[config.mk]
export PLATFORM = asap7
export DESIGN_NAME = cmd_scheduler
export DESIGN_NICKNAME = d
export VERILOG_FILES = /design/src/rtl/cmd_scheduler.sv
export SDC_FILE = /design/constraint.sdc
export NUM_CORES = 1
export LEC_CHECK = 0
export BUFFER_PORTS_ARGS = -buffer_cell BUFx2_ASAP7_75t_R
export CAP_MARGIN = 0
export CELL_PAD_IN_SITES_DETAIL_PLACEMENT = 0
export CELL_PAD_IN_SITES_GLOBAL_PLACEMENT = 1
export CORE_MARGIN = 0.75
export CORE_UTILIZATION = 50
export CORNER = WC
export DETAILED_ROUTE_END_ITERATION = 7
export PLACE_DENSITY = 0.94
export SKIP_LAST_GASP = 1
export SLEW_MARGIN = 20
export SYNTH_ARGS = -nofsm -noshare
export SYNTH_HDL_FRONTEND = slang
export SYNTH_SLANG_ARGS = --single-unit
[constraint.sdc]
# times in ps, capacitances in fF
create_clock -name clk -period 2990 [get_ports clk]
set_input_delay 598 -clock clk [delete_from_list [all_inputs] [get_ports clk]]
set_output_delay 598 -clock clk [all_outputs]
set_load 3 [all_outputs]
[src/rtl/cmd_scheduler.sv]
// cmd_scheduler: shares the game engine's single command port between N_SRC
// external requesters and an internal gravity generator.
//
// Each requester owns a one-entry pending slot (slot N_SRC belongs to gravity).
// A round-robin arbiter moves at most one pending slot per cycle into a
// QSIZE-deep FIFO. The engine drains the FIFO with a valid/ready handshake.
//
// Ports:
//   clk, rst        clock, synchronous active-high reset
//   enable          gravity counts only while high
//   flush           one-cycle pulse clearing FIFO, slots, rr pointer, gravity
//   level           game level, shortens the gravity period
//   req_valid       per-source request pulse
//   req_cmd         4-bit command of source i at [4i+:4]; 0 means no command
//   out_valid       FIFO non-empty
//   out_cmd         FIFO head command (0 when empty)
//   out_ready       engine accepts the head this cycle
//   count           FIFO occupancy
//   drop_cnt        saturating count of lost requests (cleared by rst only)
module cmd_scheduler #(
  parameter int         N_SRC     = 4,
  parameter int         QSIZE     = 16,
  parameter int         BASE_TICK = 50_000_000,
  parameter int         STEP_TICK = 3_000_000,
  parameter int         MIN_TICK  = 5_000_000,
  parameter logic [3:0] CMD_DOWN  = 4'd3
) (
  input  logic                     clk,
  input  logic                     rst,
  input  logic                     enable,
  input  logic                     flush,
  input  logic [3:0]               level,
  input  logic [N_SRC-1:0]         req_valid,
  input  logic [4*N_SRC-1:0]       req_cmd,
  output logic                     out_valid,
  output logic [3:0]               out_cmd,
  input  logic                     out_ready,
  output logic [$clog2(QSIZE):0]   count,
  output logic [15:0]              drop_cnt
);

  localparam int NSLOT = N_SRC + 1;
  localparam int PW    = $clog2(QSIZE);
  localparam int CW    = PW + 1;
  localparam int RW    = $clog2(NSLOT);
  localparam int GW    = 40;

  // Gravity period with a signed wide subtraction so high levels cannot wrap.
  function automatic logic [GW-1:0] grav_period(input logic [3:0] lvl);
    logic signed [GW-1:0] raw;
    raw = GW'(BASE_TICK) - GW'(STEP_TICK) * $signed({{(GW-4){1'b0}}, lvl});
    if (raw < GW'(MIN_TICK)) raw = GW'(MIN_TICK);
    return $unsigned(raw);
  endfunction

  function automatic logic [15:0] sat_add16(input logic [15:0] a, input logic [RW:0] inc);
    logic [16:0] s;
    s = {1'b0, a} + 17'(inc);
    return s[16] ? 16'hFFFF : s[15:0];
  endfunction

  logic [NSLOT-1:0] slot_vld_q, slot_vld_d;
  logic [3:0]       slot_cmd_q [NSLOT];
  logic [3:0]       slot_cmd_d [NSLOT];
  logic [RW-1:0]    rr_ptr_q, rr_ptr_d;
  logic [3:0]       mem_q [QSIZE];
  logic [3:0]       mem_d [QSIZE];
  logic [PW-1:0]    wr_ptr_q, wr_ptr_d, rd_ptr_q, rd_ptr_d;
  logic [CW-1:0]    count_q, count_d;
  logic [15:0]      drop_cnt_q, drop_cnt_d;
  logic [GW-1:0]    grav_cnt_q, grav_cnt_d;

  logic             full, pop, pop_down, grav_tick;
  logic             gnt_vld;
  logic [RW-1:0]    gnt_idx, scan_idx;
  logic [RW:0]      drops;

  assign out_valid = (count_q != '0);
  assign out_cmd   = out_valid ? mem_q[rd_ptr_q] : 4'd0;
  assign count     = count_q;
  assign drop_cnt  = drop_cnt_q;

  always_comb begin
    full      = (count_q == CW'(QSIZE));
    pop       = out_valid && out_ready;
    pop_down  = pop && (out_cmd == CMD_DOWN);
    grav_tick = enable && (grav_cnt_q >= grav_period(level));

    // Round-robin search from rr_ptr; full is judged before this cycle's pop.
    gnt_vld  = 1'b0;
    gnt_idx  = '0;
    scan_idx = '0;
    for (int k = 0; k < NSLOT; k++) begin
      scan_idx = RW'((int'(rr_ptr_q) + k) % NSLOT);
      if (!full && !gnt_vld && slot_vld_q[scan_idx]) begin
        gnt_vld = 1'b1;
        gnt_idx = scan_idx;
      end
    end

    slot_vld_d = slot_vld_q;
    slot_cmd_d = slot_cmd_q;
    drops      = '0;
    if (gnt_vld) slot_vld_d[gnt_idx] = 1'b0;
    for (int i = 0; i < N_SRC; i++) begin
      if (req_valid[i] && (req_cmd[4*i +: 4] != 4'd0)) begin
        // A slot granted this cycle frees up in time to take the new request.
        if (slot_vld_q[i] && !(gnt_vld && (gnt_idx == RW'(i)))) begin
          drops = drops + 1'b1;
        end else begin
          slot_vld_d[i] = 1'b1;
          slot_cmd_d[i] = req_cmd[4*i +: 4];
        end
      end
    end
    // Gravity ticks merge into an already pending gravity slot.
    if (grav_tick) begin
      slot_vld_d[N_SRC] = 1'b1;
      slot_cmd_d[N_SRC] = CMD_DOWN;
    end

    rr_ptr_d = rr_ptr_q;
    if (gnt_vld) rr_ptr_d = (gnt_idx == RW'(N_SRC)) ? '0 : gnt_idx + RW'(1);

    drop_cnt_d = sat_add16(drop_cnt_q, drops);
    grav_cnt_d = (!enable || grav_tick || pop_down) ? '0 : grav_cnt_q + GW'(1);

    mem_d = mem_q;
    if (gnt_vld) mem_d[wr_ptr_q] = slot_cmd_q[gnt_idx];
    wr_ptr_d = wr_ptr_q + PW'(gnt_vld);
    rd_ptr_d = rd_ptr_q + PW'(pop);
    count_d  = count_q + CW'(gnt_vld) - CW'(pop);

    // Flush wipes everything except the drop counter; its requests are ignored.
    if (flush) begin
      slot_vld_d = '0;
      rr_ptr_d   = '0;
      drop_cnt_d = drop_cnt_q;
      grav_cnt_d = '0;
      wr_ptr_d   = '0;
      rd_ptr_d   = '0;
      count_d    = '0;
    end
  end

  always_ff @(posedge clk) begin
    if (rst) begin
      slot_vld_q <= '0;
      rr_ptr_q   <= '0;
      wr_ptr_q   <= '0;
      rd_ptr_q   <= '0;
      count_q    <= '0;
      drop_cnt_q <= '0;
      grav_cnt_q <= '0;
    end else begin
      slot_vld_q <= slot_vld_d;
      rr_ptr_q   <= rr_ptr_d;
      wr_ptr_q   <= wr_ptr_d;
      rd_ptr_q   <= rd_ptr_d;
      count_q    <= count_d;
      drop_cnt_q <= drop_cnt_d;
      grav_cnt_q <= grav_cnt_d;
    end
  end

  always_ff @(posedge clk) begin
    slot_cmd_q <= slot_cmd_d;
    mem_q      <= mem_d;
  end

endmodule

==> flow_metrics.env, run 1 <==
export IMPL_cp_data_arrival_time_ps=1729
export IMPL_grt_usage=0.0965
export IMPL_hold_end="slot_cmd_q[7]$_DFFE_PP_"
export IMPL_cts_buffers=17
export IMPL_r2r_end="drop_cnt[5]$_SDFFE_PP0N_"
export IMPL_ys_types=41
export IMPL_grt_ovfl_total=0
export IMPL_synth_compound_area_frac=0.285
export IMPL_drtIter0Drc=271
export IMPL_cts_num_sinks=157
export IMPL_synth_seq_area_share=0.328
export IMPL_clkLatencyLatePin_ps=128
export IMPL_portBuffers=54
export IMPL_layout_commonest_cell="DFFHQNx1"
export IMPL_cts_tree="done"
export IMPL_via_per_inst=7.77
export IMPL_hold_class="register to register"
export IMPL_routed_via_count=10100
export IMPL_multi_input_area_um2=83.9
export IMPL_avgSynthCellArea_um2=0.122
export IMPL_cts_root_buf="BUFx4"
export IMPL_die_area_um2=332
export IMPL_synth_comb_area_leader="compound AO/OA/AOI/OAI gates"
export IMPL_status="complete, no violations"
export IMPL_crit_fanout=19
export IMPL_final_util=0.542
export IMPL_h_tree_depth=4
export IMPL_slew_viol_final=0
export IMPL_fmax_mhz=616
export IMPL_hold_violations=0
export IMPL_drt_first_pass_iters=4
export IMPL_drive_above_1_share=0.325
export IMPL_total_power_w=0.000218
export IMPL_design_area_um2=149
export IMPL_powerDensity_nw_per_um2=1460
export IMPL_path_clk_slew_ps=25
export IMPL_grt_pass1_vias=8860
export IMPL_timing_rr_start="rr_ptr_q[0]$_SDFFE_PP0P_"
export IMPL_ir_worst_vdd_uv=999
export IMPL_postCtsSetupBuffers=0
export IMPL_ant_nets=0
export IMPL_nNetsFinal=1197
export IMPL_seqCellArea_um2=45.8
export IMPL_wl_m4_um=199
export IMPL_synthXorXnorAreaFrac=0.0287
export IMPL_wl_m2_um=1070
export IMPL_regToRegSetupSlack_ps=1367
export IMPL_async_flop_share=0
export IMPL_setup_viol=0
export IMPL_grt_first_pass_wirelength_um=4200
export IMPL_drt_wl_total_um=2610
export IMPL_synthFlopType="DFFHQNx1"
export IMPL_cp_required_ps=3096
export IMPL_worstSetupPathType="register to register"
export IMPL_netlist_area_um2=140
export IMPL_post_dp_hpwl_um=1830
export IMPL_die_x_um=18.2
export IMPL_gp_congestion=0.598
export IMPL_rsz0062_at_grt="false"
export IMPL_postCtsResizedCells=0
export IMPL_finClkSkew_ps=9.65
export IMPL_num_rows=61
export IMPL_initial_core_util=0.508
export IMPL_cts_hold_fix_buffers=0
export IMPL_min_from="slot_cmd_q[7]$_DFFE_PP_"
export IMPL_diodes=0
export IMPL_synth_fa_ha_area_frac=0.00533
export IMPL_synthToLayoutAreaGrowth_pct=6.75
export IMPL_post_route_drc_count=0
export IMPL_cts_buffer_depth=2
export IMPL_ios=55
export IMPL_yosys_warnings=1
export IMPL_p_leak_nw=1900
export IMPL_relSlewSlack=0.241
export IMPL_die_y_um=18.2
export IMPL_reg2regPathDepth=20
export IMPL_period_share=0.543
export IMPL_netlist_instances=1146
export IMPL_m3_length_um=1290
export IMPL_wl_per_cell_um=2.01
export IMPL_yosys_area_share_simple=0.282
export IMPL_maxCapViolations=0
export IMPL_grt_start_max_net_pins=37
export IMPL_hold_depth=1
export IMPL_cp_start_kind="register"
export IMPL_tightest_slew_ps=243
export IMPL_yosys_register_bits=157
export IMPL_period_needed_ps=1623
export IMPL_final_cell_mix="DFFHQNx1, NAND2x1, INVx1"
export IMPL_end_kind="register"
export IMPL_timing_setup_tns_ps=0
export IMPL_fillCellCount=1375
export IMPL_core_area_um2=275
export IMPL_placed_area_um2=143
## final cells by class
cell class              count  area share
clock buffers              23      0.0339
flip-flops and latches    157       0.307
well taps                 122      0.0239
tie cells                  14     0.00411
inverters                 102      0.0299
clock inverters             8     0.00783
multi-input cells         813       0.563
repair buffers             60      0.0297
## synthesized netlist by cell type, types with 2 or more instances
master,n,share of area
DFFHQNx1,157,0.33
NAND2x1,148,0.093
INVx1,102,0.032
OA21x2,100,0.073
AO21x1,94,0.059
BUFx2,67,0.035
OR3x1,58,0.036
OA211x2,56,0.047
AND2x2,54,0.034
NOR2x1,49,0.031
AND3x1,38,0.024
OR2x2,27,0.017
OR4x1,27,0.020
XNOR2x2,17,0.020
OAI21x1,16,0.013
AND4x1,15,0.011
AOI21x1,14,0.012
AO221x1,12,0.013
AO32x1,10,0.0084
AO22x1,8,0.0075
XOR2x2,8,0.0092
AOI211x1,7,0.0088
AOI221x1,7,0.010
AOI22x1,6,0.0063
BUFx3,6,0.0038
AND5x1,5,0.0042
AO211x2,5,0.0084
OR2x4,5,0.0042
AO31x2,4,0.0067
FAx1,3,0.0044
NOR3x1,3,0.0034
OA31x2,3,0.0047
OR5x1,3,0.0025
OA222x2,2,0.0025
OA22x2,2,0.0021
OAI22x1,2,0.0021
OR5x2,2,0.0019
## report_power, final
group	switching, W	internal [W]	total [W]
combinational	0.0000594	0.0000425	0.000103
sequential	0.00000569	0.0000589	0.0000651
clock	0.0000200	0.0000293	0.0000494
## flip-flops by register name, summed over array words and instances (netlist names)
name / cells
slot_vld_q: 5
drop_cnt: 16
wr_ptr_q: 4
slot_cmd_q: 16
count: 5
mem_q: 64
grav_cnt_q: 40
rd_ptr_q: 4
rr_ptr_q: 3
## kinds of logic (layout without fill, tap and decap cells)
group,count (synthesis),after routing
adder cells (fa/ha/maj),4,4
flip-flops,157,157
XOR/XNOR,25,25
AO/OA/AOI/OAI,349,349
AND/OR/NAND/NOR,435,435
other,1,14
buffers and inverters,175,193
## critical path: stages (launching register included)
cell and delay, ps:
DFFHQNx1 177, INVx1 157, OA211x2 109, AO221x1 53, AO21x1 66, AND5x1 65
AND4x1 35, OR4x1 93, BUFx4f 56, BUFx3 40, OR4x1 68, AND3x1 40
FAx1 148, OR3x1 80, AO21x1 40, XNOR2x2 43, FAx1 76, AOI221x1 61
NOR2x1 85, OR5x1 62, OA211x2 39
## layer usage
metal / vias up / share of wire / global-route usage
M7: - / 0 / 0
M6: 0 / 0.00038 / 0
M5: 4 / 0.023 / 0.0209
M4: 69 / 0.076 / 0.0200
M3: 570 / 0.49 / 0.192
M2: 5438 / 0.41 / 0.238
M1: 4015 / - / -
## metrics by stage
step	hold WS, ps	setup WS, ps	instances
6_report	80.4	1367	1299
5_1_grt	83.8	1317	1299
4_1_cts	83.5	1400	1297
3_5_place_dp	82.2	1402	1266
3_3_place_gp	81.4	1428	1266
2_1_floorplan	77.5	1646	1159
## how the worst max path moves through the flow
stage / startpoint / end / depth (start not counted)
finish: rr_ptr_q[0]$_SDFFE_PP0P_ / drop_cnt[5]$_SDFFE_PP0N_ / 20
global route: rr_ptr_q[0]$_SDFFE_PP0P_ / drop_cnt[5]$_SDFFE_PP0N_ / 20
CTS: rr_ptr_q[0]$_SDFFE_PP0P_ / drop_cnt[5]$_SDFFE_PP0N_ / 18
detailed placement: rr_ptr_q[0]$_SDFFE_PP0P_ / drop_cnt[5]$_SDFFE_PP0N_ / 18
global placement: rr_ptr_q[0]$_SDFFE_PP0P_ / drop_cnt[5]$_SDFFE_PP0N_ / 18
floorplan: req_cmd[5] / drop_cnt[13]$_SDFFE_PP0N_ / 14
No activity file was read; power rests on OpenSTA's default activity.
==> inputs of run 2 (changes only) <==
--- a/config.mk
+++ b/config.mk
@@ -10,10 +10,10 @@
 export CELL_PAD_IN_SITES_DETAIL_PLACEMENT = 0
 export CELL_PAD_IN_SITES_GLOBAL_PLACEMENT = 1
 export CORE_MARGIN = 0.75
-export CORE_UTILIZATION = 50
+export CORE_UTILIZATION = 44
 export CORNER = WC
 export DETAILED_ROUTE_END_ITERATION = 7
-export PLACE_DENSITY = 0.94
+export PLACE_DENSITY = 0.88
 export SKIP_LAST_GASP = 1
 export SLEW_MARGIN = 20
 export SYNTH_ARGS = -nofsm -noshare
==> constraint.sdc (replaced) <==
# times in ps, capacitances in fF
create_clock -name clk -period 1430 [get_ports clk]
set_input_delay 286 -clock clk [delete_from_list [all_inputs] [get_ports clk]]
set_output_delay 286 -clock clk [all_outputs]
set_load 3 [all_outputs]
==> flow_metrics.env, run 2 (synthesis results as in run 1) <==
export IMPL_clkLatencyLatePin_ps=126
export IMPL_cp_start_kind="register"
export IMPL_grt_start_max_net_pins=36
export IMPL_grt_usage=0.0868
export IMPL_routed_via_count=10100
export IMPL_fillCellCount=1542
export IMPL_drive_above_1_share=0.329
export IMPL_maxCapViolations=0
export IMPL_grt_first_pass_wirelength_um=4230
export IMPL_post_dp_hpwl_um=1880
export IMPL_fmax_mhz=735
export IMPL_drt_wl_total_um=2630
export IMPL_num_rows=65
export IMPL_reg2regPathDepth=19
export IMPL_path_clk_slew_ps=24
export IMPL_die_x_um=19.3
export IMPL_largest_register_ffs=64
export IMPL_ios=55
export IMPL_timing_rr_start="rr_ptr_q[0]$_SDFFE_PP0P_"
export IMPL_layout_commonest_cell="DFFHQNx1"
export IMPL_core_area_um2=312
export IMPL_top_register="mem_q"
export IMPL_regToRegSetupSlack_ps=69
export IMPL_rsz0062_at_grt="false"
export IMPL_cts_num_sinks=157
export IMPL_dpl_worst_slack_ps=50.8
export IMPL_p_leak_nw=1910
export IMPL_relSlewSlack=0.331
export IMPL_wl_per_cell_um=2.00
export IMPL_gp_congestion=0.642
export IMPL_layout_setup_ws_ps=69.4
export IMPL_wl_m4_um=185
export IMPL_r2r_end="drop_cnt[5]$_SDFFE_PP0N_"
export IMPL_seqCellArea_um2=45.8
export IMPL_slew_viol_final=0
export IMPL_synthToLayoutAreaGrowth_pct=6.97
export IMPL_period_needed_ps=1361
export IMPL_cts_tree="done"
export IMPL_postCtsSetupBuffers=0
export IMPL_die_area_um2=373
export IMPL_h_tree_depth=4
export IMPL_post_route_drc_count=0
export IMPL_cts_root_buf="BUFx4"
export IMPL_drt_first_pass_iters=4
export IMPL_cts_hold_fix_buffers=0
export IMPL_wl_m2_um=1110
export IMPL_nNetsFinal=1203
export IMPL_cts_buffer_depth=2
export IMPL_timing_setup_tns_ps=0
export IMPL_multi_input_area_um2=83.9
export IMPL_grt_pass1_vias=8948
export IMPL_hold_violations=0
export IMPL_tightest_slew_ps=214
export IMPL_grt_ovfl_total=0
export IMPL_hold_slack_ps=81.0
export IMPL_cts_buffers=17
export IMPL_status="complete, no violations"
export IMPL_via_per_inst=7.66
export IMPL_endpoint="drop_cnt[5]$_SDFFE_PP0N_"
export IMPL_period_share=0.951
export IMPL_worstSetupPathType="register to register"
export IMPL_diodes=0
export IMPL_end_kind="register"
export IMPL_finClkSkew_ps=8.55
export IMPL_drtIter0Drc=311
export IMPL_hold_class="register to register"
export IMPL_powerDensity_nw_per_um2=3030
export IMPL_postCtsResizedCells=0
export IMPL_initial_core_util=0.448
export IMPL_ant_nets=0
export IMPL_crit_fanout=14
export IMPL_m3_length_um=1270
export IMPL_cp_startpoint="rr_ptr_q[0]$_SDFFE_PP0P_"
export IMPL_placed_area_um2=143
export IMPL_ir_worst_vdd_uv=1330
export IMPL_cp_data_arrival_time_ps=1463
export IMPL_portBuffers=54
export IMPL_total_power_w=0.000452
export IMPL_design_area_um2=149
export IMPL_cp_required_ps=1533
export IMPL_setup_viol=0
export IMPL_largest_registers="mem_q: 64 flops, grav_cnt_q: 40 flops"
export IMPL_die_y_um=19.3
export IMPL_final_cell_mix="DFFHQNx1, NAND2x1, INVx1, OA21x2, AO21x1"
## run 2: cell count changes in the layout (fill, tap and decap cells not counted), sizes merged
cell     change
BUF          +9
CKINVDC      -2
INV          -1
## run 2: report_power, final
| group | switching (W) | internal, W | leakage [nW] | total, W |
|---|---|---|---|---|
| combinational | 0.000123 | 0.0000882 | 1330 | 0.000213 |
| clock | 0.0000400 | 0.0000639 | 120 | 0.000104 |
| sequential | 0.0000111 | 0.000123 | 461 | 0.000135 |
## run 2: routing by layer
layer | GRT usage | part of all wire
M6 | 0 | 0
M3 | 0.169 | 0.48
M5 | 0.0173 | 0.021
M7 | 0 | 0
M4 | 0.0195 | 0.070
M2 | 0.216 | 0.42
## run 2: worst min-delay path by stage
stage	start	end	slack, ps	depth (start not counted)
5_1_grt	slot_cmd_q[7]$_DFFE_PP_	slot_cmd_q[7]$_DFFE_PP_	84	1
4_1_cts	slot_cmd_q[7]$_DFFE_PP_	slot_cmd_q[7]$_DFFE_PP_	82	1
3_3_place_gp	slot_cmd_q[7]$_DFFE_PP_	slot_cmd_q[7]$_DFFE_PP_	81	1
3_5_place_dp	slot_cmd_q[7]$_DFFE_PP_	slot_cmd_q[7]$_DFFE_PP_	80	1
2_1_floorplan	slot_cmd_q[6]$_DFFE_PP_	slot_cmd_q[6]$_DFFE_PP_	78	1
6_report	slot_cmd_q[7]$_DFFE_PP_	slot_cmd_q[7]$_DFFE_PP_	81	1
## run 2: area by class of cell
cell class	instances	area share
clock buffers	26	0.0366
clock inverters	5	0.00283
inverters	102	0.0301
multi-input cells	813	0.562
flip-flops and latches	157	0.307
well taps	130	0.0254
tie cells	14	0.00410
repair buffers	66	0.0323
## run 2: stage by stage
stage               std cells   util
detailed placement       1282  0.460
floorplan                1159      -
global route             1313  0.479
global placement         1282  0.460
finish                   1313  0.479
CTS                      1313  0.479
## run 2: worst max-delay path, stage by stage, from the launching register on
cell	delay (ps)
DFFHQNx1	146
INVx2	63
OA211x2	73
AO221x1	52
AO21x1	66
AND5x1	65
AND4x1	35
OR4x1	97
OR4x1	79
AND3x1	39
FAx1	107
BUFx2	47
OR3x1	57
AO21x1	40
XNOR2x2	43
FAx1	75
AOI221x1	60
NOR2x1	86
OR5x1	62
OA211x2	39
==> inputs of run 3 (changes only) <==
--- a/config.mk
+++ b/config.mk
@@ -13,6 +13,7 @@
 export CORE_UTILIZATION = 44
 export CORNER = WC
 export DETAILED_ROUTE_END_ITERATION = 7
+export MAX_ROUTING_LAYER = M5
 export PLACE_DENSITY = 0.88
 export SKIP_LAST_GASP = 1
 export SLEW_MARGIN = 20
==> flow_metrics.env, run 3 (synthesis results as in run 1) <==
export IMPL_status="complete, no violations"
export IMPL_fmax_mhz=739
export IMPL_finClkSkew_ps=8.42
export IMPL_p_leak_nw=1910
export IMPL_maxCapViolations=0
export IMPL_p_comb_frac=0.477
export IMPL_hold_class="register to register"
export IMPL_nNetsFinal=1203
export IMPL_cts_hold_fix_buffers=0
export IMPL_ios=55
export IMPL_tightest_slew_ps=219
export IMPL_postCtsResizedCells=0
export IMPL_internal_power_w=0.000276
export IMPL_relSlewSlack=0.316
export IMPL_setup_viol=0
export IMPL_gp_congestion=0.713
export IMPL_diodes=0
export IMPL_drive_above_1_share=0.328
export IMPL_seq_power_share=0.294
export IMPL_drtIter0Drc=317
export IMPL_routed_via_count=10200
export IMPL_rsz0062_at_grt="false"
export IMPL_timing_rr_start="rr_ptr_q[1]$_SDFFE_PP0P_"
export IMPL_reg2regPathDepth=20
export IMPL_drt_wl_total_um=2670
export IMPL_total_power_w=0.000455
export IMPL_critPathSlowestCell="DFFHQNx1"
export IMPL_timing_setup_tns_ps=0
export IMPL_grt_usage=0.115
export IMPL_ant_nets=0
export IMPL_grt_ovfl_total=0
export IMPL_via_per_inst=7.73
export IMPL_r2r_end="drop_cnt[5]$_SDFFE_PP0N_"
export IMPL_cp_start_kind="register"
export IMPL_fillCellCount=1539
export IMPL_initial_core_util=0.448
export IMPL_post_dp_hpwl_um=1890
export IMPL_hold_depth=1
export IMPL_grt_pass1_vias=8963
export IMPL_end_kind="register"
export IMPL_ir_worst_vdd_uv=1460
export IMPL_wl_per_cell_um=2.03
export IMPL_h_tree_depth=4
export IMPL_top_register="mem_q"
export IMPL_cp_data_arrival_time_ps=1457
export IMPL_hold_end="slot_cmd_q[7]$_DFFE_PP_"
export IMPL_powerDensity_nw_per_um2=3050
export IMPL_die_area_um2=373
export IMPL_grt_start_max_net_pins=36
export IMPL_largest_registers="mem_q: 64 flops, grav_cnt_q: 40 flops"
export IMPL_cts_num_sinks=157
export IMPL_cts_buffers=17
export IMPL_period_needed_ps=1353
export IMPL_drt_first_pass_iters=4
export IMPL_stdcell_count=1314
export IMPL_clkLatencyLatePin_ps=127
export IMPL_slew_viol_final=0
export IMPL_power_switching_w=0.000177
export IMPL_num_rows=65
export IMPL_cts_tree="done"
export IMPL_slowest_delay_ps=119
export IMPL_regToRegSetupSlack_ps=77
export IMPL_postCtsSetupBuffers=0
export IMPL_portBuffers=54
export IMPL_grt_first_pass_wirelength_um=4300
export IMPL_sw_frac_of_total=0.389
export IMPL_layout_commonest_cell="DFFHQNx1"
export IMPL_hold_violations=0
export IMPL_largest_register_ffs=64
export IMPL_worstSetupPathType="register to register"
export IMPL_crit_fanout=17
export IMPL_cts_buffer_depth=2
export IMPL_die_y_um=19.3
export IMPL_min_from="slot_cmd_q[7]$_DFFE_PP_"
export IMPL_post_route_drc_count=0
export IMPL_core_area_um2=312
export IMPL_synthToLayoutAreaGrowth_pct=7.00
export IMPL_die_x_um=19.3
export IMPL_placed_cells=1282
export IMPL_final_cell_mix="DFFHQNx1, NAND2x1, INVx1"
export IMPL_path_clk_slew_ps=24
export IMPL_cp_required_ps=1534
export IMPL_hold_slack_ps=79.9
export IMPL_period_share=0.946
export IMPL_crit_chain="INVx1 -> OR4x1 -> OA211x2 -> AOI21x1 -> OR3x1 -> AOI221x1 -> OR4x1 -> BUFx2 -> OA21x2 -> AND2x2 -> FAx1 -> BUFx2 -> OR3x1 -> AO21x1 -> XNOR2x2 -> FAx1 -> AOI221x1 -> NOR2x1 -> OR5x1 -> OA211x2"
export IMPL_cts_root_buf="BUFx4"
export IMPL_clock_power_share=0.229
run 3: power groups by stage:
stage	clock network (W)	logic, W	registers (W)
floorplan	0	0.000189	0.000134
global placement	0	0.000214	0.000137
CTS	0.000105	0.000216	0.000134
global route	0.000109	0.000226	0.000134
finish	0.000104	0.000217	0.000134
detailed placement	0	0.000214	0.000137
run 3: worst max-delay path: cells and delay by family, from the launching register on:
kind | cells | cell delay, ps
buffers and inverters | 3 | 205
xor gates and xnor gates | 1 | 44
AOI/OAI and AO/OA | 7 | 331
adders and majority gates | 2 | 179
DFF | 1 | 119
and+or+nand+nor | 7 | 449
run 3: final cells by class:
| cell class | count | area, um2 | area share |
|---|---|---|---|
| inverters | 102 | 4.46 | 0.0299 |
| multi-input cells | 813 | 83.9 | 0.562 |
| repair buffers | 66 | 4.84 | 0.0324 |
| flip-flops and latches | 157 | 45.8 | 0.307 |
| clock inverters | 4 | 0.350 | 0.00234 |
| clock buffers | 28 | 5.60 | 0.0375 |
| well taps | 130 | 3.79 | 0.0254 |
| tie cells | 14 | 0.612 | 0.00410 |
run 3: how the worst max path moves through the flow:
stage	startpoint	depth (start not counted)	endpoint
after global routing	rr_ptr_q[1]$_SDFFE_PP0P_	20	drop_cnt[5]$_SDFFE_PP0N_
after detailed placement	rr_ptr_q[1]$_SDFFE_PP0P_	20	drop_cnt[5]$_SDFFE_PP0N_
after floorplan	rr_ptr_q[0]$_SDFFE_PP0P_	24	drop_cnt[13]$_SDFFE_PP0N_
after CTS	rr_ptr_q[1]$_SDFFE_PP0P_	20	drop_cnt[5]$_SDFFE_PP0N_
final	rr_ptr_q[1]$_SDFFE_PP0P_	20	drop_cnt[5]$_SDFFE_PP0N_
after global placement	rr_ptr_q[1]$_SDFFE_PP0P_	20	drop_cnt[5]$_SDFFE_PP0N_
run 3: per-layer routing:
metal / routed length [um] / global-route usage / up-vias
M2: 1110 / 0.216 / 5518
M6: 0 / - / 0
M3: 1280 / 0.173 / 544
M4: 217 / 0.0211 / 68
M7: 0 / - / -
M1: - / - / 4028
M5: 58 / 0.0189 / 0
run 3: metrics by stage:
step | cell area [um2] | worst slack [ps] | utilization
final | 149 | 77.2 | 0.479
after global routing | 149 | 39.2 | 0.479
after CTS | 149 | 94.4 | 0.479
after detailed placement | 143 | 95.9 | 0.460
after global placement | 143 | 122 | 0.460
after floorplan | 140 | 124 | -
